===== config.mk =====
export PLATFORM = asap7
export DESIGN_NAME = intr_req_conditioner
export DESIGN_NICKNAME = d
export VERILOG_FILES = /design/src/rtl/intr_req_conditioner.sv
export SDC_FILE = /design/constraint.sdc
export NUM_CORES = 1
export LEC_CHECK = 0
export BUFFER_PORTS_ARGS = -buffer_cell BUFx2_ASAP7_75t_R
export CORE_ASPECT_RATIO = 1.75
export CORE_MARGIN = 2
export CORE_UTILIZATION = 50
export CORNER = BC
export DETAILED_ROUTE_END_ITERATION = 7
export PLACE_DENSITY_LB_ADDON = 0.25
export SYNTH_ARGS = -nofsm -noshare
export SYNTH_HDL_FRONTEND = slang
export SYNTH_SLANG_ARGS = --single-unit

===== constraint.sdc =====
# times in ps, capacitances in fF
create_clock -name pclk -period 160 [get_ports pclk]
set_input_delay 32 -clock pclk [delete_from_list [all_inputs] [get_ports pclk]]
set_output_delay 32 -clock pclk [all_outputs]
set_load 5 [all_outputs]

===== src/rtl/intr_req_conditioner.sv =====
// Interrupt request conditioner: synchronises raw interrupt lines,
// latches them as level or edge requests, masks them and serves config/status over the bus.
module intr_req_conditioner #(
   parameter int NUM_P_CTRLR = 16,
   parameter int ADDR_W      = 3
) (
   input  logic                   pclk,
   input  logic                   prst,
   input  logic [ADDR_W-1:0]      paddr,
   input  logic                   pwrite,
   input  logic                   penable,
   input  logic [NUM_P_CTRLR-1:0] pwdata,
   output logic [NUM_P_CTRLR-1:0] prdata,
   output logic                   pready,
   output logic                   perror,
   input  logic [NUM_P_CTRLR-1:0] irq_raw_i,
   input  logic                   intr_serviced_i,
   input  logic [NUM_P_CTRLR-1:0] intr_to_service_i,
   output logic [NUM_P_CTRLR-1:0] intr_active_o
);

   typedef logic [NUM_P_CTRLR-1:0] vec_t;

   localparam logic [ADDR_W-1:0] A_MASK = ADDR_W'(0);
   localparam logic [ADDR_W-1:0] A_MODE = ADDR_W'(1);
   localparam logic [ADDR_W-1:0] A_PEND = ADDR_W'(2);
   localparam logic [ADDR_W-1:0] A_OVR  = ADDR_W'(3);
   localparam logic [ADDR_W-1:0] A_RAW  = ADDR_W'(4);

   vec_t s1_q, s1_d;
   vec_t s2_q, s2_d;
   vec_t s3_q, s3_d;
   vec_t mask_q, mask_d;
   vec_t mode_q, mode_d;
   vec_t pend_q, pend_d;
   vec_t ovr_q, ovr_d;
   vec_t prdata_q, prdata_d;
   logic pready_q, pready_d;
   logic perror_q, perror_d;

   logic access;
   logic bad;
   logic sel_mask;
   logic sel_mode;
   logic sel_pend;
   logic sel_ovr;
   vec_t rd_val;
   vec_t rise;
   vec_t clr;
   vec_t svc_clr;
   vec_t w1c_pend;
   vec_t w1c_ovr;

   // A transfer is accepted only while no completion pulse is showing,
   // so a held penable cannot hit the register file twice.
   assign access = penable & ~pready_q;

   // Address decode: read mux, register selects and the error condition.
   always_comb begin
      bad      = 1'b1;
      sel_mask = 1'b0;
      sel_mode = 1'b0;
      sel_pend = 1'b0;
      sel_ovr  = 1'b0;
      rd_val   = '0;
      unique case (paddr)
         A_MASK: begin
            bad      = 1'b0;
            sel_mask = 1'b1;
            rd_val   = mask_q;
         end
         A_MODE: begin
            bad      = 1'b0;
            sel_mode = 1'b1;
            rd_val   = mode_q;
         end
         A_PEND: begin
            bad      = 1'b0;
            sel_pend = 1'b1;
            rd_val   = pend_q;
         end
         A_OVR: begin
            bad     = 1'b0;
            sel_ovr = 1'b1;
            rd_val  = ovr_q;
         end
         A_RAW: begin
            bad    = pwrite;
            rd_val = s2_q;
         end
         default: begin
            bad    = 1'b1;
            rd_val = '0;
         end
      endcase
   end

   // Bus side next state: config writes, read capture and the completion pulse.
   always_comb begin
      mask_d   = mask_q;
      mode_d   = mode_q;
      w1c_pend = '0;
      w1c_ovr  = '0;
      prdata_d = '0;
      pready_d = access;
      perror_d = access & bad;
      if (access && pwrite && !bad) begin
         if (sel_mask) mask_d = pwdata;
         if (sel_mode) mode_d = pwdata;
         if (sel_pend) w1c_pend = pwdata;
         if (sel_ovr)  w1c_ovr  = pwdata;
      end
      if (access && !pwrite && !bad) begin
         prdata_d = rd_val;
      end
   end

   // Two-flop synchroniser plus one more stage for rise detection.
   always_comb begin
      s1_d = irq_raw_i;
      s2_d = s1_q;
      s3_d = s2_q;
   end

   assign rise    = s2_q & ~s3_q;
   assign svc_clr = intr_serviced_i ? intr_to_service_i : '0;
   assign clr     = svc_clr | w1c_pend;

   // Pending/overrun update; in edge mode a new rise beats any clear.
   always_comb begin
      pend_d = (mode_q & (rise | (pend_q & ~clr)))
             | (~mode_q & s2_q);
      ovr_d  = (ovr_q & ~w1c_ovr)
             | (mode_q & rise & pend_q & ~clr);
   end

   // State register for all flops.
   always_ff @(posedge pclk) begin
      if (prst) begin
         s1_q     <= '0;
         s2_q     <= '0;
         s3_q     <= '0;
         mask_q   <= '1;
         mode_q   <= '0;
         pend_q   <= '0;
         ovr_q    <= '0;
         prdata_q <= '0;
         pready_q <= 1'b0;
         perror_q <= 1'b0;
      end else begin
         s1_q     <= s1_d;
         s2_q     <= s2_d;
         s3_q     <= s3_d;
         mask_q   <= mask_d;
         mode_q   <= mode_d;
         pend_q   <= pend_d;
         ovr_q    <= ovr_d;
         prdata_q <= prdata_d;
         pready_q <= pready_d;
         perror_q <= perror_d;
      end
   end

   assign prdata        = prdata_q;
   assign pready        = pready_q;
   assign perror        = perror_q;
   assign intr_active_o = pend_q & mask_q;

endmodule


==> results of run 1 <==
[power by group]
part           switching (mW)  total [mW]  internal (mW)
sequential             0.0238        1.28           1.26
clock                   0.518        1.59           1.07
combinational           0.156       0.320          0.164
total                   0.698        3.19           2.50
[synthesized netlist by cell type (2+ instances only)]
library cell / instances
AO221x1: 7
AND2x2: 42
NOR2x1: 54
BUFx2: 21
NAND2x1: 44
DFFHQNx1: 130
OA211x2: 17
AO21x1: 83
OR5x1: 2
BUFx6f: 3
BUFx3: 11
OR3x1: 45
OA22x2: 7
BUFx12f: 3
OAI22x1: 16
OA222x2: 7
INVx1: 32
OA21x2: 2
AOI21x1: 9
OR2x2: 9
OAI21x1: 39
[flip-flops by register name, indices dropped and copies added, names as in the netlist]
register	cells
mask_q	16
mode_q	16
ovr_q	16
pend_q	16
prdata	16
s1_q	16
s2_q	16
s3_q	16
perror	1
pready	1
[metrics by stage]
stage	power [mW]	area, um^2	std cells	setup TNS (ps)
2_1_floorplan	1.50	82.0	589	-69.1
3_3_place_gp	1.59	93.2	811	-333
3_5_place_dp	1.59	93.2	811	-446
4_1_cts	3.19	107	933	-143
5_1_grt	3.25	108	944	-545
6_report	3.19	108	944	-323
[cells by family after synthesis]
family,share of synthesized area
AO/OA/AOI/OAI,0.252
buffers and inverters,0.0633
AND/OR/NAND/NOR,0.221
flip-flops,0.464
[layout make-up]
type	count	area (um^2)
sequential	130	37.9
timing repair buffer	237	20.1
multi-input combinational	388	38.9
inverter	33	1.46
clock inverter	2	0.146
clock buffer	30	6.20
tap	124	3.62
fill	816	52.5
[worst max-delay path: stages, from the launching register on]
cell and delay [ps]:
DFFHQNx1 45, INVx2 8, BUFx3 15, BUFx6f 14
[what timing repair did]
| action | CTS | global route |
|---|---|---|
| cloned | 1 | 6 |
| setup buffers | 30 | 4 |
| pin swaps | 15 | 54 |
| setup endpoints to repair | 31 | 77 |
| hold buffers | 59 | 1 |
| endpoints found under the hold margin | 63 | 1 |
| resized for setup | 27 | 26 |
[layer usage]
layer / vias to the layer above / share of wire / global-route usage
M3: 379 / 0.55 / 0.198
M2: 3391 / 0.31 / 0.158
M6: 0 / 0 / 0
M4: 94 / 0.090 / 0.0280
M7: - / 0 / 0
M1: 2464 / - / -
M5: 2 / 0.051 / 0.0348
[cells in the final DEF (no fill, tap or decap), drive strengths merged]
cell and n:
OA211 17, AND2 42, BUF 267, AOI21 9, OAI22 16, NAND2 44
AND5 2, OA21 2, OA222 7, OR4 1, OA22 7, DFFHQN 130
OR5 2, OR2 10, OAI21 39, AO221 7, OR3 45, AO21 83
NOR2 55, INV 35
[worst min-delay path by stage]
stage,end,slack [ps],depth (start not counted)
5_1_grt,pend_q[6],0.4,4
2_1_floorplan,s2_q[0],33,1
3_5_place_dp,s2_q[8],33,1
6_report,pend_q[3],2,4
4_1_cts,ovr_q[9],0.06,4
3_3_place_gp,s2_q[3],33,1
==> results.json, run 1 <==
{
  "hold_viol": 0,
  "die_h_um": 20.9,
  "vias_per_cell": 6.71,
  "path_max_fanout": 3,
  "grt_max_degree": 25,
  "fin_skew_ps": 3.79,
  "drive_gt1_frac": 0.439,
  "netlist_area_um2": 81.8,
  "yosysWarnings": 1,
  "grt_pass1_wl_mm": 3.12,
  "power.density_nw_per_um2": 29500,
  "synth_cell_types": 27,
  "synth.largest_area_cell": "DFFHQNx1",
  "cp-endpoint": "pready",
  "worstReg2RegStart": "pready",
  "io_buffers": 89,
  "async_reset_ff_frac": 0,
  "crit_path_end_kind": "output pin",
  "vias": 6330,
  "core-area_um2": 161,
  "h-tree-depth": 4,
  "startpoint": "pready",
  "fin_ws_ps": -15.2,
  "wl_m4_um": 189,
  "syn_nets": 645,
  "violations": "negative setup slack",
  "min_period_over_period": 1.09,
  "rows": 62,
  "r2r_cells": 5,
  "layout.nets": 863,
  "detail-route-antenna-nets": 0,
  "setup_viol": 57,
  "required_ps": 128,
  "numCtsBuffers": 17,
  "die_area_um2": 286,
  "postLayoutCoreUtil": 0.673,
  "finalCriticalPeriod_ps": 175,
  "irDropWorstVdd_mv": 19.3,
  "wl_m2_um": 646,
  "dr_wl_m3_mm": 1.15,
  "leakage_nw": 71.9,
  "synth_flop_cell": "DFFHQNx1",
  "drc": 0,
  "rsz0062_at_grt": "true",
  "clkSlewWorstSetupHoldPaths_ps": 11,
  "cts_tree": "done",
  "drtPass1Iterations": 4,
  "status": "complete, but fails checks",
  "hp-class": "input port to flip-flop",
  "drv_cap": 0,
  "worst_ep_arrival_time_ps": 143,
  "routabilityCongestion": 0.571,
  "fmax_mhz": 5710,
  "synth_top_area_share": 0.464,
  "slew_viol_final": 0,
  "routed_wl_mm": 2.09,
  "hold-worst-slack_ps": 1.87,
  "clock_latency_ps": 63,
  "tightest_slew_ps": 56.7,
  "routedWlPerCell_um": 2.22,
  "track_usage": 0.0871,
  "num_antenna_cells": 0,
  "clock-root-buffer": "BUFx4",
  "relSlewSlack": 0.823,
  "start_util": 0.508,
  "r2r-end": "mask_q[12]",
  "io_pins": 90,
  "synth-seq-cells": 130,
  "syn_area_per_cell_um2": 0.139,
  "reg2reg_slack_ps": -13,
  "grt_overflow": 0,
  "max-clock-path-buffers": 2,
  "syn-instance-count": 589,
  "cts_num_sinks": 130,
  "initialDrtViolationCount": 137,
  "synthTopCellsByArea": "DFFHQNx1 46%, AO21x1 8.9%, NOR2x1 5.8%, OAI21x1 5.6%, OR3x1 4.8%",
  "worst-setup-path-type": "flip-flop to output pin",
  "dp_hpwl_mm": 1.44,
  "die_w_um": 13.7,
  "area_growth_pct": 32.5,
  "preCtsSetupSlack_ps": -12.0,
  "worstSetupStartpointType": "flip-flop",
  "yosysSeqAreaShare": 0.464,
  "min_from": "intr_to_service_i[3]",
  "grt_pass1_vias": 6163
}
No activity file was read; power rests on OpenSTA's default activity.
==> run 2, diff against run 1 <==
BUFFER_PORTS_ARGS = not set   (was -buffer_cell BUFx2_ASAP7_75t_R)
CTS_CLUSTER_SIZE = 8   (was not set)
DONT_BUFFER_PORTS = 1   (was not set)
==> run 2 against run 1 <==
The flow still finishes with violations (negative setup slack). Global-route usage up 0.075 points. Worst hold slack got worse by 1.5 ps. Fmax grew 4.5%. Non-clock buffer count shrank 62. Setup slack better by 7.6 ps. Sequential power about the same. Flip-flop and latch count is the same. Clock skew is essentially flat. Register-to-register slack improved by 6 ps. Via count decreased by 4.5%. Die area is the same. Final area fell by 5.1%.
==> results.json, run 2 (synthesized netlist as in run 1, its figures left out) <==
{
  "status": "complete, but fails checks",
  "violations": "negative setup slack",
  "placed_cells": 697,
  "vias_per_cell": 6.86,
  "track_usage": 0.0879,
  "worst-setup-path-type": "flip-flop to flip-flop",
  "clock-root-buffer": "BUFx4",
  "hp-class": "input port to flip-flop",
  "drive_gt1_frac": 0.419,
  "detail-route-antenna-nets": 0,
  "io_buffers": 0,
  "cp_slowest_cell": "DFFHQNx1",
  "drc": 0,
  "grt_overflow": 0,
  "fin_skew_ps": 3.78,
  "clock_latency_ps": 62,
  "initialDrtViolationCount": 142,
  "tightest_slew_ps": 176,
  "drv_cap": 0,
  "fin_ws_ps": -7.57,
  "hold_viol": 0,
  "routedWlPerCell_um": 2.33,
  "cpPeakStageDelay_ps": 45,
  "irDropWorstVdd_mv": 11.1,
  "h-tree-depth": 4,
  "drtPass1Iterations": 4,
  "worstSetupStartpointType": "flip-flop",
  "final_common_cell": "DFFHQNx1",
  "worst_ep_arrival_time_ps": 224,
  "setup_viol": 21,
  "reg2reg_slack_ps": -8,
  "num_antenna_cells": 0,
  "die_area_um2": 286,
  "leakage_nw": 66.2,
  "fin_cells": 881,
  "io_pins": 90,
  "total_power_mw": 3.01,
  "die_w_um": 13.7,
  "finalCriticalPeriod_ps": 168,
  "crit_path_end_kind": "flip-flop",
  "max-clock-path-buffers": 2,
  "numCtsBuffers": 17,
  "cts_tree": "done",
  "min_period_over_period": 1.05,
  "relSlewSlack": 0.451,
  "layout_common_cells": "127 x DFFHQNx1, 126 x BUFx2, 81 x AO21x1, 45 x OR3x1, 44 x NAND2x1",
  "start_util": 0.508,
  "die_h_um": 20.9,
  "clkSlewWorstSetupHoldPaths_ps": 13,
  "area_growth_pct": 25.7,
  "layout.nets": 801,
  "postLayoutCoreUtil": 0.639,
  "power.density_nw_per_um2": 29300,
  "grt_pass1_wl_mm": 3.13,
  "clkPwrFrac": 0.482,
  "required_ps": 216,
  "dp_hpwl_mm": 1.31,
  "fmax_mhz": 5970,
  "grt_pass1_vias": 5965,
  "p_int_mw": 2.34,
  "vias": 6044,
  "seqPwrFrac": 0.426,
  "cts_num_sinks": 130,
  "combPwrFrac": 0.092,
  "switching_power_mw": 0.676,
  "core-area_um2": 161,
  "routed_wl_mm": 2.05,
  "hold-worst-slack_ps": 0.414,
  "switching_share": 0.224,
  "path_max_fanout": 16,
  "routabilityCongestion": 0.535,
  "path_cells": "INVx2 > OR5x1 > BUFx6f > OR3x1 > AO21x1",
  "slew_viol_final": 0,
  "rows": 62,
  "grt_max_degree": 72,
  "rsz0062_at_grt": "true"
}
-- run 2: cell types whose count changed in the layout (fill, tap and decap cells not counted), moves of 3 or more --
cell      before  now
BUFx3         99   39
NOR2x1        54   38
NOR2x2         1   17
BUFx2        118  126
BUFx6f        19   11
BUFx4f         8    2
DFFHQNx1     130  127
DFFHQNx2       0    3
-- run 2: repair_timing --
item | 4_1_cts | 5_1_grt
hold endpoints to repair | 122 | 7
hold buffers | 120 | 5
setup endpoints to repair | 24 | 55
pin swaps | 21 | 12
cloned | 0 | 2
setup buffers | 21 | 5
-- run 2: power by group through the flow --
stage	registers [mW]	clock network, mW	logic (mW)
6_report	1.28	1.45	0.276
5_1_grt	1.28	1.50	0.288
4_1_cts	1.28	1.46	0.269
3_5_place_dp	1.32	0	0.165
3_3_place_gp	1.32	0	0.163
2_1_floorplan	1.32	0	0.185
-- run 2: layer usage --
layer / wire length [um] / up-vias / part of all wire / track usage
M1: - / 2339 / - / -
M2: 653 / 3235 / 0.32 / 0.168
M3: 1130 / 393 / 0.55 / 0.201
M4: 178 / 75 / 0.087 / 0.0221
M5: 88 / 2 / 0.043 / 0.0305
M6: 0 / 0 / 0 / 0
M7: 0 / - / 0 / 0
-- run 2: critical path, delay by kind of cell (launching register included) --
kind	cells	cell delay (ps)
buffers and inverters	2	30
AND/OR/NAND/NOR	2	61
flip-flops	1	45
AO/OA/AOI/OAI	1	16
-- run 2: cell type report --
cell class                      count  area (um^2)
Sequential cell                   130         38.0
Tap cell                          124         3.62
Clock buffer                       27         5.35
Timing Repair Buffer              175         14.2
Fill cell                         820         58.1
Multi-Input combinational cell    388         39.8
Clock inverter                      4        0.350
Inverter                           33         1.46
-- run 2: path summary, 6_finish.rpt --
kind | from | to | cells past startpoint
worst max-delay path | pready | mask_q[1] | 5
worst min-delay path | prst | pend_q[0] | 2
worst max register to register | pready | mask_q[1] | 5
worst min register to register | s1_q[10] | s2_q[10] | 1
-- run 2: metrics by stage --
stage                     setup TNS, ps  setup slack (ps)  area, um^2
after floorplan                   -69.1             -4.96        82.0
after global placement            -1.66             -1.02        84.2
after detailed placement          -16.4             -2.23        84.2
after CTS                         -19.0             -4.57         102
after global routing               -191             -9.06         103
final                             -75.5             -7.57         103
==> run 3, diff against run 2 <==
ABC_AREA = 1   (was not set)
==> run 3 against run 2 <==
The run still ends with negative setup slack unresolved. Setup slack improved by 6.5 ps. Count of clock-buffer cells in the layout fell by 3. Die area rose by 8.9%. Critical path type is now flip-flop to output pin.
==> results.json, run 3 <==
{
  "grt_overflow": 0,
  "synth_cell_types": 22,
  "worst-setup-path-type": "flip-flop to output pin",
  "die_area_um2": 311,
  "relSlewSlack": 0.589,
  "detail-route-antenna-nets": 0,
  "io_pins": 90,
  "num_antenna_cells": 0,
  "die_h_um": 21.9,
  "grt_max_degree": 66,
  "grt_pass1_wl_mm": 3.21,
  "path_cells": "NOR2x2",
  "min_from": "prst",
  "layout_common_cells": "143 x BUFx2, 117 x DFFHQNx1, 100 x INVx1, 100 x NOR2x1, 96 x OAI21x1",
  "area_growth_pct": 26.9,
  "cpPeakStageDelay_ps": 49,
  "rows": 65,
  "routed_wl_mm": 2.08,
  "core-area_um2": 178,
  "worstSetupStartpointType": "flip-flop",
  "yosys-top-cells-count": "130 x DFFHQNx1, 117 x NOR2x1, 101 x INVx1, 96 x OAI21x1, 86 x NAND2x1",
  "routabilityCongestion": 0.560,
  "synthAdderAreaFrac": 0,
  "cts_tree": "done",
  "vias": 6469,
  "drc": 0,
  "required_ps": 128,
  "cts_num_sinks": 130,
  "status": "complete, but fails checks",
  "preCtsSetupSlack_ps": -9.87,
  "max-clock-path-buffers": 2,
  "leakage_nw": 73.4,
  "synth_top_area_share": 0.415,
  "netlist_area_um2": 91.4,
  "die_w_um": 14.2,
  "synth_comb_area_leader": "simple AND/OR/NAND/NOR gates",
  "violations": "negative setup slack",
  "initialDrtViolationCount": 82,
  "wl_m2_um": 694,
  "total_power_mw": 2.94,
  "synth-simple-area-share": 0.292,
  "track_usage": 0.0821,
  "worstReg2RegStart": "pready",
  "cp_slowest_cell": "DFFHQNx2",
  "min_path_cells": 2,
  "tightest_slew_ps": 131,
  "postLayoutCoreUtil": 0.652,
  "drive_gt1_frac": 0.337,
  "yosysWarnings": 1,
  "async_reset_ff_frac": 0,
  "syn_area_per_cell_um2": 0.130,
  "crit_family": "flip-flops",
  "tns_ps": -1.62,
  "r2r-end": "mask_q[8]",
  "wl_m4_um": 180,
  "power.density_nw_per_um2": 25400,
  "dp_hpwl_mm": 1.45,
  "reg2reg_slack_ps": 6,
  "clock-root-buffer": "BUFx4",
  "drtPass1Iterations": 3,
  "syn_nets": 758,
  "slew_viol_final": 0,
  "drv_cap": 0,
  "irDropWorstVdd_mv": 9.39,
  "dr_wl_m3_mm": 1.12,
  "fmax_mhz": 6210,
  "fin_skew_ps": 3.72,
  "syn-instance-count": 702,
  "yosysSeqAreaShare": 0.415,
  "vias_per_cell": 6.23,
  "synthTopCellsByArea": "DFFHQNx1 41%, OAI21x1 12%, NOR2x1 11%, NAND2x1 8.2%, AOI21x1 6.1%",
  "rsz0062_at_grt": "true",
  "clock_latency_ps": 62,
  "h-tree-depth": 4,
  "clkSlewWorstSetupHoldPaths_ps": 12,
  "min_period_over_period": 1.01,
  "r2r_cells": 7,
  "synth.most_common_cell": "DFFHQNx1",
  "grt_pass1_vias": 6366,
  "hold_viol": 0,
  "routedWlPerCell_um": 2.00,
  "synth-seq-cells": 130,
  "synth_flop_cell": "DFFHQNx1",
  "worst-path-buf-inv": 0,
  "crit_path_end_kind": "output pin",
  "io_buffers": 0,
  "fin_ws_ps": -1.06,
  "setup_viol": 2,
  "finalCriticalPeriod_ps": 161,
  "synth_compound_area_frac": 0.210,
  "numCtsBuffers": 17,
  "layout.nets": 954,
  "hp-class": "input port to flip-flop",
  "synth.largest_area_cell": "DFFHQNx1",
  "synth-xor-area-share": 0,
  "worst_ep_arrival_time_ps": 129,
  "final_common_cell": "BUFx2",
  "hold_path_end": "s2_q[10]",
  "path_max_fanout": 3,
  "hold-worst-slack_ps": 0.0770,
  "start_util": 0.513
}
run 3: cell count changes in the layout (fill, tap and decap cells not counted), sizes merged, moves of 39 or more:
| cell | before | now |
|---|---|---|
| AO21 | 83 | 1 |
| AOI21 | 9 | 48 |
| INV | 37 | 109 |
| NAND2 | 44 | 88 |
| NOR2 | 55 | 120 |
| OAI21 | 39 | 96 |
| OR3 | 45 | 0 |
run 3: worst max-delay path by stage:
stage,start,endpoint,depth (start not counted)
after CTS,mask_q[8],intr_active_o[8],1
after floorplan,paddr[2],mask_q[11],7
final,mask_q[13],intr_active_o[13],1
after global routing,mask_q[13],intr_active_o[13],1
after detailed placement,prst,ovr_q[10],5
after global placement,prst,ovr_q[10],5
run 3: cell families after synthesis:
group           after synthesis
flops                       130
compound gates              161
simple gates                274
buf+inv                     137
run 3: power breakdown:
group	switching, mW	internal (mW)
sequential	0.0232	1.26
combinational	0.177	0.133
clock	0.512	0.842
run 3: final cells by class:
cell class | instances | area (um^2)
Clock buffer | 24 | 4.72
Clock inverter | 6 | 0.496
Fill cell | 900 | 62.1
Inverter | 103 | 4.62
Multi-Input combinational cell | 435 | 47.1
Sequential cell | 130 | 38.1
Tap cell | 130 | 3.79
Timing Repair Buffer | 211 | 17.2
run 3: repair_timing:
action,4_1_cts,5_1_grt
pin swaps,8,6
cloned,0,1
setup buffers,26,10
endpoints found under the setup margin,16,28
hold buffers,143,0
hold endpoints to repair,129,0
run 3: stage by stage:
| stage | instance area (um^2) | cells |
|---|---|---|
| 3_5_place_dp | 95.8 | 829 |
| 2_1_floorplan | 92.0 | 702 |
| 6_report | 116 | 1039 |
| 5_1_grt | 116 | 1039 |
| 3_3_place_gp | 95.8 | 829 |
| 4_1_cts | 115 | 1028 |
run 3: routing by layer:
metal / up-vias / part of all wire / track usage
M7: - / 0 / 0
M6: 0 / 0 / 0
M5: 0 / 0.039 / 0.0281
M4: 76 / 0.087 / 0.0259
M3: 317 / 0.54 / 0.184
M2: 3479 / 0.33 / 0.157
M1: 2597 / - / -
